--- config.mk ---
export PLATFORM = asap7
export DESIGN_NAME = mem_port_arbiter
export DESIGN_NICKNAME = d
export VERILOG_FILES = /design/src/rtl/mem_port_arbiter.sv
export SDC_FILE = /design/constraint.sdc
export NUM_CORES = 1
export LEC_CHECK = 0
export ABC_AREA = 0
export BUFFER_PORTS_ARGS = -buffer_cell BUFx2_ASAP7_75t_R
export CORE_ASPECT_RATIO = 0.75
export CORE_MARGIN = 1
export CORE_UTILIZATION = 46
export CORNER = BC
export CTS_CLUSTER_SIZE = 16
export DETAILED_ROUTE_END_ITERATION = 10
export GPL_TIMING_DRIVEN = 0
export PLACE_DENSITY = 0.76
export SYNTH_ARGS = -nofsm -noshare
export SYNTH_HDL_FRONTEND = slang
export SYNTH_SLANG_ARGS = --single-unit
--- constraint.sdc ---
# times in ps, capacitances in fF
create_clock -name clk -period 180 [get_ports clk]
set_clock_uncertainty 5 [all_clocks]
set_input_delay 9 -clock clk [delete_from_list [all_inputs] [get_ports clk]]
set_output_delay 9 -clock clk [all_outputs]
set_load 0.5 [all_outputs]
--- src/rtl/mem_port_arbiter.sv ---
// mem_port_arbiter
//   Shares one single-ported memory between the instruction-fetch and data-access ports of the
//   core. One transaction at a time is sequenced through a req/ack handshake, with a timeout
//   guarding against a memory that never answers.
//
// Ports
//   clk, rst_n            clock (rising edge) and synchronous active-low reset
//   i_inst_*              fetch request (nonzero byte enables = request) and address
//   o_instr_ready/_data   fetch not pending or completing; fetched word on completion
//   i_data_*              data read/write request, byte enables, address, write data
//   o_data_ready/_rd      data access not pending or completing; read word on completion
//   o_mem_*, i_mem_*      memory request side; request held until ack or timeout
//   o_bus_error           one-cycle pulse when a transaction times out
//   o_err_count           saturating count of timeouts
module mem_port_arbiter #(
    parameter int unsigned DATA_WIDTH      = 32,
    parameter int unsigned ADDR_WIDTH      = 32,
    parameter int unsigned TIMEOUT_CYCLES  = 255,
    parameter int unsigned MAX_DATA_STREAK = 4
) (
    input  logic                  clk,
    input  logic                  rst_n,
    input  logic [3:0]            i_inst_rd_en,
    input  logic [ADDR_WIDTH-1:0] i_inst_addr,
    output logic                  o_instr_ready,
    output logic [DATA_WIDTH-1:0] o_instr_data,
    input  logic                  i_data_rd_en_ma,
    input  logic                  i_data_wr_en_ma,
    input  logic [3:0]            i_data_rd_en_ctrl,
    input  logic [ADDR_WIDTH-1:0] i_data_addr,
    input  logic [DATA_WIDTH-1:0] i_data_wr,
    output logic                  o_data_ready,
    output logic [DATA_WIDTH-1:0] o_data_rd,
    output logic                  o_mem_req,
    output logic                  o_mem_we,
    output logic [ADDR_WIDTH-1:0] o_mem_addr,
    output logic [DATA_WIDTH-1:0] o_mem_wdata,
    output logic [3:0]            o_mem_be,
    input  logic                  i_mem_ack,
    input  logic [DATA_WIDTH-1:0] i_mem_rdata,
    output logic                  o_bus_error,
    output logic [7:0]            o_err_count
);

    localparam int unsigned TW = $clog2(TIMEOUT_CYCLES + 1);
    localparam int unsigned SW = $clog2(MAX_DATA_STREAK + 1);

    typedef enum logic [1:0] {StIdle, StBusyI, StBusyD} state_e;

    state_e          state_q, state_d;
    logic [TW-1:0]   to_cnt_q;
    logic [SW-1:0]   streak_q;
    logic            inst_done_q, data_done_q;
    logic            inst_req, data_req, inst_act, data_act;
    logic            grant_i, grant_d, busy, timeout, finish, streak_full;

    assign inst_req = |i_inst_rd_en;
    assign data_req = i_data_rd_en_ma | i_data_wr_en_ma;
    // A requester whose access completes this cycle is still holding its request; mask it.
    assign inst_act = inst_req & ~inst_done_q;
    assign data_act = data_req & ~data_done_q;

    assign streak_full = (streak_q == SW'(MAX_DATA_STREAK));
    assign busy        = (state_q != StIdle);
    // to_cnt_q counts completed busy cycles; the last allowed cycle is TIMEOUT_CYCLES-1.
    assign timeout     = busy & ~i_mem_ack & (to_cnt_q == TW'(TIMEOUT_CYCLES - 1));
    assign finish      = busy & (i_mem_ack | timeout);

    // State register
    always_ff @(posedge clk) begin
        if (!rst_n) begin
            state_q <= StIdle;
        end else begin
            state_q <= state_d;
        end
    end

    // Next-state logic
    always_comb begin
        state_d = state_q;
        grant_i = 1'b0;
        grant_d = 1'b0;
        unique case (state_q)
            StIdle: begin
                if (data_act && (!inst_act || !streak_full)) begin
                    state_d = StBusyD;
                    grant_d = 1'b1;
                end else if (inst_act) begin
                    state_d = StBusyI;
                    grant_i = 1'b1;
                end
            end
            StBusyI, StBusyD: begin
                if (finish) state_d = StIdle;
            end
            default: state_d = StIdle;
        endcase
    end

    // Outputs
    always_comb begin
        o_instr_ready = ~inst_req | inst_done_q;
        o_data_ready  = ~data_req | data_done_q;
    end

    // Counters, memory-side registers and completion datapath
    always_ff @(posedge clk) begin
        if (!rst_n) begin
            to_cnt_q     <= '0;
            streak_q     <= '0;
            inst_done_q  <= 1'b0;
            data_done_q  <= 1'b0;
            o_mem_req    <= 1'b0;
            o_mem_we     <= 1'b0;
            o_mem_addr   <= '0;
            o_mem_wdata  <= '0;
            o_mem_be     <= '0;
            o_instr_data <= '0;
            o_data_rd    <= '0;
            o_bus_error  <= 1'b0;
            o_err_count  <= '0;
        end else begin
            if (!busy || finish) begin
                to_cnt_q <= '0;
            end else begin
                to_cnt_q <= to_cnt_q + TW'(1);
            end

            // Streak only matters while a fetch is waiting behind data grants.
            if (!inst_req || grant_i) begin
                streak_q <= '0;
            end else if (grant_d && !streak_full) begin
                streak_q <= streak_q + SW'(1);
            end

            if (grant_d) begin
                o_mem_req   <= 1'b1;
                o_mem_we    <= i_data_wr_en_ma;
                o_mem_addr  <= i_data_addr;
                o_mem_wdata <= i_data_wr;
                o_mem_be    <= i_data_rd_en_ctrl;
            end else if (grant_i) begin
                o_mem_req   <= 1'b1;
                o_mem_we    <= 1'b0;
                o_mem_addr  <= i_inst_addr;
                o_mem_wdata <= '0;
                o_mem_be    <= i_inst_rd_en;
            end else if (finish) begin
                o_mem_req   <= 1'b0;
            end

            inst_done_q <= finish & (state_q == StBusyI);
            data_done_q <= finish & (state_q == StBusyD);

            if (finish && state_q == StBusyI) o_instr_data <= i_mem_ack ? i_mem_rdata : '0;
            if (finish && state_q == StBusyD) o_data_rd    <= i_mem_ack ? i_mem_rdata : '0;

            o_bus_error <= timeout;
            if (timeout && o_err_count != 8'd255) o_err_count <= o_err_count + 8'd1;
        end
    end

endmodule

# ---- Yosys cells after proc, flatten, opt, wreduce, memory -nomap -nowiden
# Cells that the tools add are included.
dict set report classes {
  bitwise_logic 17
  addsub 3
  n_reduce_logical 21
  n_mux 21
  eq_ne 7
}
# op count
set ops {}
lappend ops {{32-bit 2-to-1 mux} 5}
lappend ops {{8-bit by 1-bit adder with 8-bit output (second input constant)} 2}
lappend ops {{1-bit 2-to-1 mux} 10}
lappend ops {{8-bit == test (second input constant)} 1}
lappend ops {{4-bit 2-to-1 mux} 2}
lappend ops {{8-bit inequality test (second input constant)} 1}
lappend ops {{1-bit AND} 7}
lappend ops {{2-bit 2-to-1 mux} 3}
lappend ops {{1-bit NOT} 6}
lappend ops {{2-bit OR reduction} 3}
lappend ops {{1-bit logical AND} 5}
lappend ops {{1-bit zero test} 4}
lappend ops {{1-bit bitwise OR} 4}
lappend ops {{2-bit case mux with 2 select lines} 1}
lappend ops {{2-bit nonzero test} 2}
lappend ops {{4-bit OR reduction} 1}
lappend ops {{3-bit by 1-bit adder with 3-bit output (second input constant)} 1}
lappend ops {{3-bit == test (second input constant)} 1}
lappend ops {{1-bit logical OR} 3}
lappend ops {{3-bit inequality test (second input constant)} 1}
lappend ops {{3-bit nonzero test} 1}
lappend ops {{2-bit by 1-bit == test with 1-bit output (second input constant)} 1}
lappend ops {{2-bit == test (second input constant)} 1}
lappend ops {{2-bit zero test} 1}
lappend ops {{2 further kinds} 2}
dict set report word_totals {
  out_inout_bits 145
  reg_bits 158
}

# ---- Longest topological paths before layout
# Gate-level depths: netlist of run 1.
dict set report logic_depth {
  word_depth 9
  depth_mapped 8
  ltp_nobuf 5
}

# ---- Least setup slack after synthesis of run 1
# Ideal clock, no wire load.
dict set report synth_timing {
  path_kind {register to register}
  start {register to_cnt_q[2]}
  end {register o_err_count[4]}
  path_slack_ps -20.4
  n_path_buf 1
  arrival_ps 180.2
  path_stages_with_launch 7
  period_less_slack_ps 200.4
  setup_ps 15.2
  cell_sequence {DFFHQNx1 OR4x1 OR4x2 OR3x1 BUFx2 OAI21x1 OA211x2}
}
dict set report synth_via {
  elab_chain_cells 3
}
# element line
set synth_lines {}
lappend synth_lines {{from (decl)} 51} ;# logic [TW-1:0] to_cnt_q;
lappend synth_lines {{from (signal assigned)} 126} ;# to_cnt_q <= to_cnt_q + TW'(1);
lappend synth_lines {{8-bit == test} 66} ;# assign timeout = busy & ~i_mem_ack & (to_cnt_q == TW'(TIMEOUT_CYCLES - 1));
lappend synth_lines {{1-bit AND} 66}
lappend synth_lines {{1-bit logical AND} 159} ;# if (timeout && o_err_count != 8'd255) o_err_count <= o_err_count + 8'd1;
lappend synth_lines {{to (signal assigned)} 159}
lappend synth_lines {{to (decl)} 42} ;# output logic [7:0] o_err_count
# No other way between the ends.
# A chain may end at the register's enable or synchronous reset.

# ---- Worst setup path in the final report of run 1
dict set report layout_timing {
  start {register to_cnt_q[6]}
  end {register o_instr_data[22]}
}
dict set report layout_via {
  elab_chain_cells 5
}
# element line
set layout_lines {}
lappend layout_lines {{8-bit == test} 66}
lappend layout_lines {{1-bit AND} 66}
lappend layout_lines {{1-bit bitwise OR} 67} ;# assign finish = busy & (i_mem_ack | timeout);
lappend layout_lines {{1-bit AND} 67}
lappend layout_lines {{1-bit logical AND} 155} ;# if (finish && state_q == StBusyI) o_instr_data <= i_mem_ack ? i_mem_rdata : '0;
lappend layout_lines {{to (signal assigned)} 155}
lappend layout_lines {{to (decl)} 26} ;# output logic [DATA_WIDTH-1:0] o_instr_data,
# No other way between the ends.

==> results of run 1 <==
## cell families after synthesis
logic type             after synthesis  synth area share, %
buffers and inverters              207                 12.2
AO/OA/AOI/OAI                      195                 23.1
AND/OR/NAND/NOR                    166                 15.6
flip-flops                         158                 48.3
XOR/XNOR                             4                0.673
## worst max-delay path, delay by kind of cell, from the launching register on
family                 cells  cell delay (ps)
buffers and inverters      1               19
flip-flops                 1               40
AND/OR/NAND/NOR            3               85
AO/OA/AOI/OAI              2               49
## per-stage QoR
step,TNS (ps),setup WS [ps],instance area (um^2)
after detailed placement,-3006,-32.7,119
after CTS,-1035,-18.2,148
after global placement,-2845,-31.3,119
after global routing,-2143,-25.7,169
after floorplan,-1230,-19.1,95.6
final,-1741,-23.0,169
## power groups by stage
stage / sequential [mW] / clock [mW] / combinational [mW]
finish: 1.55 / 1.37 / 1.21
global route: 1.55 / 1.41 / 1.24
CTS: 1.54 / 1.36 / 0.947
detailed placement: 1.59 / 0 / 0.774
global placement: 1.58 / 0 / 0.772
floorplan: 1.58 / 0 / 0.530
## cell usage after synthesis (8+ instances only)
cell and count:
DFFHQNx1_ASAP7_75t_R 158, INVx1_ASAP7_75t_R 153, AND2x2_ASAP7_75t_R 74, AO32x1_ASAP7_75t_R 64, NAND2x1_ASAP7_75t_R 47, OA211x2_ASAP7_75t_R 40, BUFx2_ASAP7_75t_R 39, AO21x1_ASAP7_75t_R 38
AO22x1_ASAP7_75t_R 33, AND3x1_ASAP7_75t_R 14, BUFx6f_ASAP7_75t_R 14, OAI21x1_ASAP7_75t_R 8, OR2x2_ASAP7_75t_R 8, OR3x1_ASAP7_75t_R 8
## cell type report
type | instances | area (um^2)
Buffer | 54 | 5.99
Clock buffer | 18 | 3.81
Clock inverter | 14 | 3.62
Fill cell | 689 | 32.5
Inverter | 153 | 6.71
Multi-Input combinational cell | 366 | 40.2
Sequential cell | 158 | 46.1
Tap cell | 90 | 2.62
Timing Repair Buffer | 802 | 59.9
## how the worst min path moves through the flow
stage               depth (start not counted)                       endpoint       startpoint
global route                                6   o_mem_wdata[30]$_SDFFE_PN0P_    i_data_wr[30]
finish                                      6   o_mem_wdata[30]$_SDFFE_PN0P_    i_data_wr[30]
detailed placement                          2  o_instr_data[28]$_SDFFE_PN0P_  i_mem_rdata[28]
CTS                                         3    o_mem_addr[16]$_SDFFE_PN0P_  i_data_addr[16]
floorplan                                   1     o_data_rd[30]$_SDFFE_PN0P_  i_mem_rdata[30]
global placement                            2  o_instr_data[30]$_SDFFE_PN0P_  i_mem_rdata[30]
## layer usage
metal / up-vias / track usage, % / part of all wire (%)
M4: 247 / 5.97 / 14
M2: 5691 / 27.3 / 29
M7: - / 0 / 0
M1: 4079 / - / -
M3: 1109 / 24.5 / 50
M5: 2 / 5.24 / 6.5
M6: 0 / 0 / 0
## flip-flops by register name, indices dropped and copies added (netlist names), 3 cells and up
signal / flops
to_cnt_q: 8
o_mem_addr: 32
o_data_rd: 32
o_mem_be: 4
o_err_count: 8
streak_q: 3
o_mem_wdata: 32
o_instr_data: 32
## repair_timing
action	CTS	global route
pin swaps	36	59
gates cloned	6	6
setup endpoints to repair	143	119
resized for setup	24	73
hold buffers	236	235
endpoints found under the hold margin	151	129
setup buffers	26	9
==> impl_summary.md, run 1 <==
Run status
The flow ran to the end, but the final reports show violations. The checks that failed: setup timing.

Yosys
The dominant cell type by area after synthesis is DFFHQNx1_ASAP7_75t_R. When the netlist entered floorplanning its net count stood at around 870. In this run the cell area of the synthesized design comes to 95.3 um^2. For this run, the number of Yosys warnings is 1. In the post-synthesis netlist, the biggest area contributors are DFFHQNx1_ASAP7_75t_R (48%), AO32x1_ASAP7_75t_R (7.8%), INVx1_ASAP7_75t_R (7.0%). The share of synthesized area in the top cell type comes to 48.3%. Of the synthesized area, sequential elements account for 48.3%. The commonest register cell after synthesis is DFFHQNx1_ASAP7_75t_R.

Synthesis handed over a netlist of 730 instances. The average cell area after synthesis is 0.131 um^2. The proportion of synthesized flip-flops having asynchronous set or reset is 0%. In this run, synthesis produced a sequential element count of 158. The synthesized netlist contains 30 unique library cells.

STA
The final critical path takes up 113% of the cycle. Hold is met by between 0.15 and 0.2 ps. For the finished layout, the period the worst path requires is 203 ps. Based on the critical path, the design can be clocked at up to 4930 MHz.

The number of hold-slack violations in the final timing report is 0. In this run the tightest slew margin relative to its limit is between 80% and 90%. Setup repair after global routing could not meet its margin everywhere. The max-slew violation count is 0. The slew at the pin closest to its max-slew limit is 52.0 ps. Setup violations remaining at the end of the flow were counted as 143. The final critical-path setup slack is -23.0 ps.

Routing
Wires add up to 3.78 mm. The number of DRC markers after the initial detailed-route iteration is 287. The routed layout has 11100 vias. After detailed routing, the M3 layer carries 1.90 mm of wire. The final routed DRC violation total is 0.

Detailed routing placed a total of 527 um of wire on M4. The number of detailed-routing iterations run before antenna repair is 4. The detail route stage leaves a number of antenna-violating nets equal to 0. Dividing the detail-routed via count by the number of cells gives 6.72. After detailed routing, the average wire length per cell comes to ~2.3 um. The wire length the detailed router placed on M2 is 1.10 mm.

Setup path
The data arrival at the endpoint of the critical path is 258 ps. The kind of start point of the critical path is a register. Of all nets on the critical path, the largest fanout is 10.

The worst reg2reg path startpoint is to_cnt_q[6]$_SDFF_PP0_. STA classifies the critical path endpoint as a register. For the worst flop-to-flop path, the logic depth is 6. Traced cell by cell, the critical path runs through OR4x1 -> OR4x2 -> AND2x4 -> OA21x2 -> BUFx6f -> AO32x1.

In this design, the stage delay of the slowest critical-path cell is 40 ps. The end of the worst register-to-register path is o_instr_data[22]$_SDFFE_PN0P_. The critical path is of the reg -> reg type. In this run the worst setup path terminates at o_instr_data[22]$_SDFFE_PN0P_. Tracing the worst setup path back leads to its startpoint at to_cnt_q[6]$_SDFF_PP0_. Data on the critical path is required at its endpoint by 235 ps.

The flop-to-flop setup slack is -23 ps. For this design, the slowest cell found on the critical path is DFFHQNx1_ASAP7_75t_R.

Power
The total power draw is 4.13 mW. Of the total power, the share spent switching nets is 30.1%. Across the VDD grid, the largest voltage drop is 14.3 mV. The net switching power is 1.24 mW.

The clock network is responsible for 33.2% of the overall power. Cell internal power was estimated by the tool at a little under 3 mW. The share of power burned in registers is 37.5%.

The leakage power of the design is 109 nW. The power per standard cell area is roughly 24000 mW/mm^2. The share of total power in combinational logic is 29.3%.

Job
Max-cap violations in this run came to 0.

Clock network
The buffer levels on the longest clock path is 2. Clock-pin slew was measured on the worst setup and hold paths at 14 ps. The root buffer cell is BUFx4_ASAP7_75t_R.

The H-tree depth is 4. The tree built by TritonCTS fans out to 158 sinks. Clock latency on the worst-skew pair, taken at its later pin, is 68 ps. The number of buffers inserted during clock tree synthesis is 17.

TritonCTS built the clock tree.

Global route
The number of global-route vias before repair came to 8832. The first global-routing pass estimated 4.39 mm of wire. The overall routing resource usage is 12.8%.

The pin count of the biggest net entering global routing is 19. Global routing finished with a remaining overflow of 0.

Die
The die footprint is roughly 270 um^2. From bottom edge to top edge, the die measures 14.5 um. During I/O placement, the number of pins put on the boundary was about 290.

After floorplanning, the core was divided into 45 placement rows. The horizontal extent of the die is 18.6 um. The initial utilization of the core area, before any placement, comes to 47.3%. The area inside the core boundary is 201 um^2.

Cells and area
In the layout the commonest cells are BUFx2_ASAP7_75t_R (788), DFFHQNx1_ASAP7_75t_R (156), INVx1_ASAP7_75t_R (152), AO32x1_ASAP7_75t_R (64), NAND2x1_ASAP7_75t_R (45). The layout overhead on the synthesized area is 77.2%. The number of nets in the layout is 1693. The diode insertion count for antenna repair is 0. The final cell count without fillers is 1655. Cells fill 83.8% of the core in the end.

The post-route netlist has 67.1% of its cells at a drive strength greater than 1. The most common cell after layout, fill and taps aside is BUFx2_ASAP7_75t_R.

Place
After detailed placement, the design holds a cell count of between 1000 and 1500. The number of input and output port buffers inserted is 285. The congestion estimate from routability-driven global placement came to 0.582. The HPWL reported at the end of detailed placement is 1.84 mm.

Hold path
The path class of the tightest hold or removal check is in -> reg.
No activity file was read; power rests on OpenSTA's default activity.
==> run 2: changes to the inputs <==
- ABC_AREA: 0 -> 1
- CORE_UTILIZATION: 46 -> 48
==> run 2 against run 1 <==
Compared with the run above:
- the run still ends with setup timing unresolved
- non-clock buffer count up 45
- register-to-register slack improved by 15 ps
- final cell count grew 19%
- area after synthesis up 27%
- total power rose by 3.3%
- core utilization shrank 4.5 points
- worst hold slack better by 1.0 ps
- via count grew 14%
- critical path type unchanged
- clock-buffer cell count is 3 higher
- critical path depth grew 2
==> impl_summary.md, run 2 <==
Die
The area inside the core boundary is 247 um^2 (+23%). The standard-cell row count is 50 (+11%). The starting density of the core was 49.0% (+1.7 points). The vertical die dimension came to 15.8 um (+8.9%). The horizontal extent of the die is 20.3 um (+9.3%).

The die footprint is 321 um^2 (+19%). The count of pins on the block boundary is 286 (unchanged).

Routing
The routed wirelength normalized by instance count was 2.11 um (-7.7%). The number of DRC markers after the initial detailed-route iteration is 236 (-18%). The final antenna-violating net count is 0 (unchanged). The detail-routed via count per cell came to 6.48 (-3.6%). The detailed-route wire length is 4.13 mm (+9.5%). The final routed DRC violation total was 0 (unchanged). The number of vias in the routed layout was 12700 (+14%). The number of detailed-routing iterations run before antenna repair came to 6 (+2).

STA
The slew at the pin closest to its max-slew limit is 57.1 ps (+5.09 ps). The post-route minimum period is 188 ps (-15.0 ps). The post-route worst hold slack is 1.16 ps (+1.01 ps).

The tightest slew margin relative to the limit is 82.2% (-1.6 points). The final critical-path setup slack is -8.01 ps (+15.0 ps). The highest clock rate is 5320 MHz (+8.0%). Setup repair after global routing could not meet its margin everywhere. The final-report setup violation count is 112 (-22%). The fraction of the cycle the final worst path needs was 104% (-8.3 points). The final sum of negative setup slack came to -297 ps (+1443 ps). The max-slew violation count is 0 (unchanged). The number of hold-slack violations in the final timing report is 0 (unchanged).

Setup path
The required time of the critical path is 225 ps (-10 ps). The worst setup path is captured at a register. The data arrival at the endpoint of the critical path came to 233 ps (-25 ps). The depth of the critical timing path with buffers and inverters included is 8 (+2). The highest net fanout along the worst path is 10 (unchanged). The peak per-stage delay on the critical path is 35 ps (-5 ps). The buffer and inverter count on the worst path was 5 (+4). The worst setup path is of the reg -> reg kind. The cell seen most often among critical-path stages is AOI21x1_ASAP7_75t_R. The critical path goes through INVx1 -> AOI21x1 -> INVx2 -> AOI211x1 -> BUFx3 -> BUFx12f -> BUFx4f -> AOI21x1. The kind of cell adding the most delay to the critical path is buffers and inverters. Among all stages on the critical path, the largest delay is contributed by DFFHQNx1_ASAP7_75t_R.

The number of cells on the worst reg-to-reg path is 8 (+2). STA classifies the critical path startpoint as a register.

Clock network
The root buffer cell chosen for the clock tree is BUFx4_ASAP7_75t_R. TritonCTS built the clock tree. The count of clock tree sinks is 158 (unchanged). The number of buffers inserted during clock tree synthesis is 17 (unchanged). The buffer levels on the longest clock path was 2 (unchanged).

The H-tree depth came to 4 (unchanged). The source-to-sink clock delay at the later pin of the worst-skew pair was 63 ps (-5 ps). The clock slew at the register clock pins of the worst setup and hold paths is 15 ps (about the same).

Yosys
The synthesized instance count is 1002 (+37%). The post-synthesis net count was 1143 (+31%). The area share of the leading cell type in the synthesized netlist is 38.0% (-10 points).

Summed over all instances, the cell type with the most area after synthesis is DFFHQNx1_ASAP7_75t_R. Among all cell types in the netlist, the one instantiated most often is INVx1_ASAP7_75t_R. By area the synthesized netlist is led by DFFHQNx1_ASAP7_75t_R (38%), AOI21x1_ASAP7_75t_R (18%), OAI21x1_ASAP7_75t_R (10%). The flip-flop and latch count after synthesis is 158 (unchanged).

The sequential share of the synthesized area is 38.0% (-10 points). The mapped cell area was 121 um^2 (+27%). The count of yosys warnings during synthesis is 1 (unchanged). The post-synthesis cell type count came to 23 (-23%). By count the netlist is led by INVx1_ASAP7_75t_R (197), AOI21x1_ASAP7_75t_R (186), DFFHQNx1_ASAP7_75t_R (158).

The commonest register cell after synthesis is DFFHQNx1_ASAP7_75t_R. The average cell area after synthesis is 0.121 um^2 (-7.4%). The proportion of synthesized flip-flops having asynchronous set or reset is 0% (unchanged).

Cells and area
The library cells used most frequently in the layout, excluding fill and tap cells, are BUFx2_ASAP7_75t_R (827), INVx1_ASAP7_75t_R (191), AOI21x1_ASAP7_75t_R (186), DFFHQNx1_ASAP7_75t_R (157), OAI21x1_ASAP7_75t_R (109). The share of cells above drive strength 1 is 56.0% (-11 points). The area growth from synthesis to layout is 61.7%. The number of nets in the layout came to 1991 (+18%).

The final cell count without fillers was 1963 (+19%). The diode insertion count for antenna repair was 0 (unchanged). The library cell used most frequently in the layout, excluding fill and tap cells, is BUFx2_ASAP7_75t_R.

Global route
The sum of overflow across all layers after global routing was 0 (unchanged). The number of global-route vias before repair is 10700 (+22%). The M3 usage came to 24.9% (+0.41 points).

The first-pass GRT wire length was 5.14 mm (+17%). The pin count of the biggest net entering global routing is 17 (-2). The M4 global-route usage is 4.70% (-1.3 points).

The M2 track demand over resource in global routing is 27.2% (-0.14 points). The overall routing resource usage is 12.4% (-0.41 points). The global routing stage identified its most utilized layer as M2.

Place
The HPWL reported at the end of detailed placement is 2.24 mm (+21%). The pre-CTS worst setup slack is -45.7 ps (-13.0 ps). The count of placed standard cells including taps is 1386 (+25%). The last weighted congestion value of the routability-driven placer is 0.567 (-2.5%). The number of input and output port buffers inserted is 284 (-0.35%).

Hold path
The cell count of the worst hold path was 6 (unchanged). The path category of the worst min-delay check is in -> reg.

Power
The peak supply drop is 11.6 mV (-18%). The power per standard cell area is 21700 mW/mm^2 (-11%). The leakage power of the design is 120 nW (+9.8%).

Run status
The checks that failed: setup timing. The flow ran to the end, but the final reports show violations.

Job
The total of max-cap violations came to 0 (unchanged).
==> run 2: cells by family after synthesis <==
kind of cell / Yosys count / share of synthesized area [%]
XOR/XNOR: 10 / 1.32
AO/OA/AOI/OAI: 339 / 32.1
flip-flops: 158 / 38.0
AND/OR/NAND/NOR: 221 / 16.7
buffers and inverters: 274 / 11.9
==> run 2: layout make-up <==
class	count	area, um^2
multi-input cells	570	61.7
flip-flops and latches	158	46.1
fillers	981	51.2
clock buffers	21	4.55
repair buffers	829	61.7
well taps	100	2.92
inverters	202	9.03
plain buffers	72	7.67
clock inverters	11	2.29
==> run 2: worst paths after layout <==
| kind | startpoint | endpoint | slack, ps |
|---|---|---|---|
| max reg2reg | inst_done_q$_SDFF_PN0_ | o_mem_addr[26]$_SDFFE_PN0P_ | -8 |
| max | inst_done_q$_SDFF_PN0_ | o_mem_addr[26]$_SDFFE_PN0P_ | -8 |
| min | i_data_wr[13] | o_mem_wdata[13]$_SDFFE_PN0P_ | 1 |
| min reg2reg | o_mem_req$_SDFFE_PN0P_ | o_mem_req$_SDFFE_PN0P_ | 39 |
==> run 2: repair_timing <==
| item | 4_1_cts | 5_1_grt |
|---|---|---|
| gates cloned | 1 | 4 |
| hold buffers | 289 | 217 |
| pin swaps | 10 | 18 |
| setup endpoints to repair | 153 | 148 |
| setup buffers | 21 | 13 |
| resized for setup | 29 | 43 |
| hold endpoints to repair | 156 | 69 |
==> run 2: worst register-to-register path, stage by stage (launching register included) <==
cell,delay (ps)
DFFHQNx1_ASAP7_75t_R,35
INVx1_ASAP7_75t_R,11
AOI21x1_ASAP7_75t_R,15
INVx2_ASAP7_75t_R,12
AOI211x1_ASAP7_75t_R,14
BUFx3_ASAP7_75t_R,24
BUFx12f_ASAP7_75t_R,19
BUFx4f_ASAP7_75t_R,27
AOI21x1_ASAP7_75t_R,15
==> run 2: routing by layer <==
layer	up-vias	share of wire [%]	routed length, um
M1	4823	-	-
M2	6641	32	1310
M3	979	51	2110
M4	280	11	442
M5	0	6.4	266
M6	0	0	0
M7	-	0	0
==> run 2: metrics by stage <==
| stage | power [mW] | util [%] | area (um^2) |
|---|---|---|---|
| 2_1_floorplan | 2.26 | - | 123 |
| 3_3_place_gp | 2.51 | 59.1 | 146 |
| 3_5_place_dp | 2.52 | 59.1 | 146 |
| 4_1_cts | 4.05 | 71.6 | 177 |
| 5_1_grt | 4.35 | 79.3 | 196 |
| 6_report | 4.26 | 79.3 | 196 |
==> run 2: where the power goes <==
part | leakage, nW | switching [mW] | internal (mW)
sequential | 25.8 | 0.0483 | 1.48
clock | 5.47 | 0.624 | 0.772
combinational | 88.7 | 0.703 | 0.638
total | 120 | 1.38 | 2.89
==> run 3: changes to the inputs <==
- MAX_ROUTING_LAYER: unset -> M5
==> run 3 against run 2 <==
Compared with the run above:
- the flow still finishes with violations (setup timing)
- first-iteration DRC count decreased by 14%
- sequential share of layout area about the same
- worst setup slack got worse by 1.3 ps
- non-clock buffer count decreased by 1
- via count decreased by 0.77%
- combinational power about the same
- die area unchanged
- global-route usage increased by 3.7 points
- clock-buffer cell count unchanged
- highest routed layer unchanged
==> impl_summary.md, run 3 (synthesis results as in run 2) <==
Place
The last weighted congestion value of the routability-driven placer is 0.608 (+7.3%). The HPWL reported at the end of detailed placement is 2.24 mm (unchanged). The pre-CTS worst setup slack is -45.8 ps (-0.105 ps). The area after detailed placement came to 146 um^2 (unchanged). The number of input and output port buffers inserted is 284 (unchanged). The count of placed standard cells including taps came to 1386 (unchanged).

Global route
The sum of overflow across all layers after global routing is 0 (unchanged). The pin count of the biggest net entering global routing was 17 (unchanged). The number of global-route vias before repair is 10700 (-0.31%). The overall routing resource usage is 16.1% (+3.7 points).

The first-pass GRT wire length is 5.14 mm (about the same).

Setup path
The data arrival at the endpoint of the critical path came to 239 ps (+6 ps). The worst reg2reg path startpoint is inst_done_q$_SDFF_PN0_. The kind of end point of the critical path is a register. The highest net fanout along the worst path is 10 (unchanged). The required time of the critical path came to 230 ps (+5 ps).

The worst setup path is of the reg -> reg kind. The kind of start point of the critical path is a register. The number of cells on the worst reg-to-reg path is 8 (unchanged). The worst register-to-register path ends at o_mem_wdata[17]$_SDFFE_PN0P_. The flop-to-flop setup slack is -9 ps (about the same).

Run status
The final reports fail on setup timing. The flow ran to the end, but the final reports show violations.

STA
The final sum of negative setup slack was -334 ps (-36.7 ps). The final-report setup violation count is 109 (-2.7%). The slew at the pin closest to its max-slew limit is 56.7 ps (-0.458 ps). The final critical-path setup slack is -9.29 ps (-1.28 ps).

The max-slew violation count is 0 (unchanged). The tightest slew margin relative to the limit is 82.3% (+0.14 points). The highest clock rate is 5280 MHz (-0.67%). The post-route worst hold slack is 0.993 ps (-0.171 ps). The post-route minimum period came to 189 ps (+1.28 ps).

The fraction of the cycle the final worst path needs was 105% (+0.71 points). Setup repair after global routing could not meet its margin everywhere. The number of hold-slack violations in the final timing report came to 0 (unchanged).

Clock network
The number of buffers inserted during clock tree synthesis is 17 (unchanged). The buffer levels on the longest clock path is 2 (unchanged). The clock slew at the register clock pins of the worst setup and hold paths came to 15 ps (about the same). TritonCTS built the clock tree. The count of clock tree sinks is 158 (unchanged). The H-tree depth is 4 (unchanged). The source-to-sink clock delay at the later pin of the worst-skew pair came to 63 ps (about the same).

In this run the clock root is driven by a BUFx4_ASAP7_75t_R.

Routing
The detailed-route wire length is 4.17 mm (+0.82%). The number of detailed-routing iterations run before antenna repair is 6 (unchanged). The final antenna-violating net count is 0 (unchanged). The wire length the detailed router placed on M2 is 1.34 mm (+2.1%). The routed length on M3 came to 2.12 mm (+0.62%). The routed wirelength normalized by instance count came to 2.12 um (+0.87%). The final routed DRC violation total is 0 (unchanged). The number of vias in the routed layout was 12600 (-0.77%). The detailed-routed wire length on M4 is 424 um (-4.1%). The detail-routed via count per cell is 6.43 (-0.72%).

The top metal layer carrying routed signals is M5. The number of DRC markers after the initial detailed-route iteration was 203 (-14%).

Cells and area
The multi-input logic area was 61.4 um^2 (-0.50%). The number of fillers in the final layout is 1006 (+2.5%). The sequential cell area in the final layout came to 46.1 um^2 (unchanged). The design area was 196 um^2 (about the same).

The number of nets in the layout is 1990 (-0.050%). The layout overhead on the synthesized area is 61.6% (about the same). The top cell types in the final layout, fill and taps aside, are BUFx2_ASAP7_75t_R (827), INVx1_ASAP7_75t_R (194), AOI21x1_ASAP7_75t_R (186), DFFHQNx1_ASAP7_75t_R (157), OAI21x1_ASAP7_75t_R (109).

The most common cell after layout, fill and taps aside is BUFx2_ASAP7_75t_R. The share of cells above drive strength 1 is 55.6% (-0.35 points). The diode insertion count for antenna repair is 0 (unchanged). The final cell count without fillers came to 1962 (-0.051%).

Die
The horizontal extent of the die was 20.3 um (unchanged). The vertical die dimension is 15.8 um (unchanged). The starting density of the core is 49.0% (unchanged). The die footprint is 321 um^2 (unchanged). The area inside the core boundary is 247 um^2 (unchanged).

The count of pins on the block boundary is 286 (unchanged). The standard-cell row count is 50 (unchanged).

Power
The power per standard cell area is 21800 mW/mm^2 (+0.32%). The leakage power of the design was 120 nW (about the same). The peak supply drop is 11.6 mV (-0.47%).

Hold path
The cell count of the worst hold path came to 6 (unchanged). The worst hold path terminates at o_mem_wdata[13]$_SDFFE_PN0P_. The path class of the tightest hold or removal check is in -> reg. The startpoint identified for the worst hold timing path is i_data_wr[13].

Job
The total of max-cap violations is 0 (unchanged).
run 3: cell types whose count changed in the layout (fill, tap and decap cells not counted), moves of 2 or more:
| cell | change |
|---|---|
| INVx1_ASAP7_75t_R | +3 |
| INVx2_ASAP7_75t_R | -3 |
| BUFx4f_ASAP7_75t_R | -3 |
| BUFx12f_ASAP7_75t_R | +2 |
run 3: how the worst max path moves through the flow:
stage	cells after the start	startpoint	endpoint
after global placement	9	streak_q[0]$_SDFFE_PP0P_	o_mem_addr[13]$_SDFFE_PN0P_
final	8	inst_done_q$_SDFF_PN0_	o_mem_wdata[17]$_SDFFE_PN0P_
after floorplan	9	streak_q[0]$_SDFFE_PP0P_	o_mem_addr[10]$_SDFFE_PN0P_
after detailed placement	9	streak_q[0]$_SDFFE_PP0P_	o_mem_addr[8]$_SDFFE_PN0P_
after global routing	9	inst_done_q$_SDFF_PN0_	o_mem_addr[10]$_SDFFE_PN0P_
after CTS	8	to_cnt_q[4]$_SDFF_PP0_	o_instr_data[25]$_SDFFE_PN0P_
run 3: cell type report:
type	instances	area share [%]
buffer	72	3.95
clock buffer	21	2.32
clock inverter	11	1.17
inverter	202	4.59
multi-input combinational	570	31.4
sequential	158	23.5
tap	100	1.49
timing repair buffer	828	31.6
run 3: metal layers:
metal  track usage, %  up-vias
M1                  -     4822
M2               27.3     6557
M3               24.7      969
M4               4.52      277
M5               3.97        0
M6                  -        0
M7                  -        -
run 3: repair_timing:
item,4_1_cts,5_1_grt
cloned,1,4
hold buffers,289,217
endpoints found under the setup margin,153,149
pin swaps,10,19
setup buffers,21,12
resized for setup,29,41
endpoints found under the hold margin,156,69
run 3: worst max-delay path: stages, from the launching register on:
cell and delay, ps:
DFFHQNx1_ASAP7_75t_R 36, INVx1_ASAP7_75t_R 12, AOI21x1_ASAP7_75t_R 14, INVx2_ASAP7_75t_R 11
AOI211x1_ASAP7_75t_R 13, BUFx3_ASAP7_75t_R 24, BUFx2_ASAP7_75t_R 32, NOR2x1_ASAP7_75t_R 13
OA21x2_ASAP7_75t_R 18
run 3: power breakdown:
part           internal, mW  switching, mW  leakage, nW
sequential             1.48         0.0475         25.8
clock                 0.772          0.627         5.47
combinational         0.643          0.706         88.7
total                  2.89           1.38          120
run 3: per-stage QoR:
step	utilization (%)	power, mW
5_1_grt	79.2	4.36
2_1_floorplan	-	2.26
6_report	79.2	4.27
3_3_place_gp	59.1	2.51
4_1_cts	71.6	4.05
3_5_place_dp	59.1	2.52
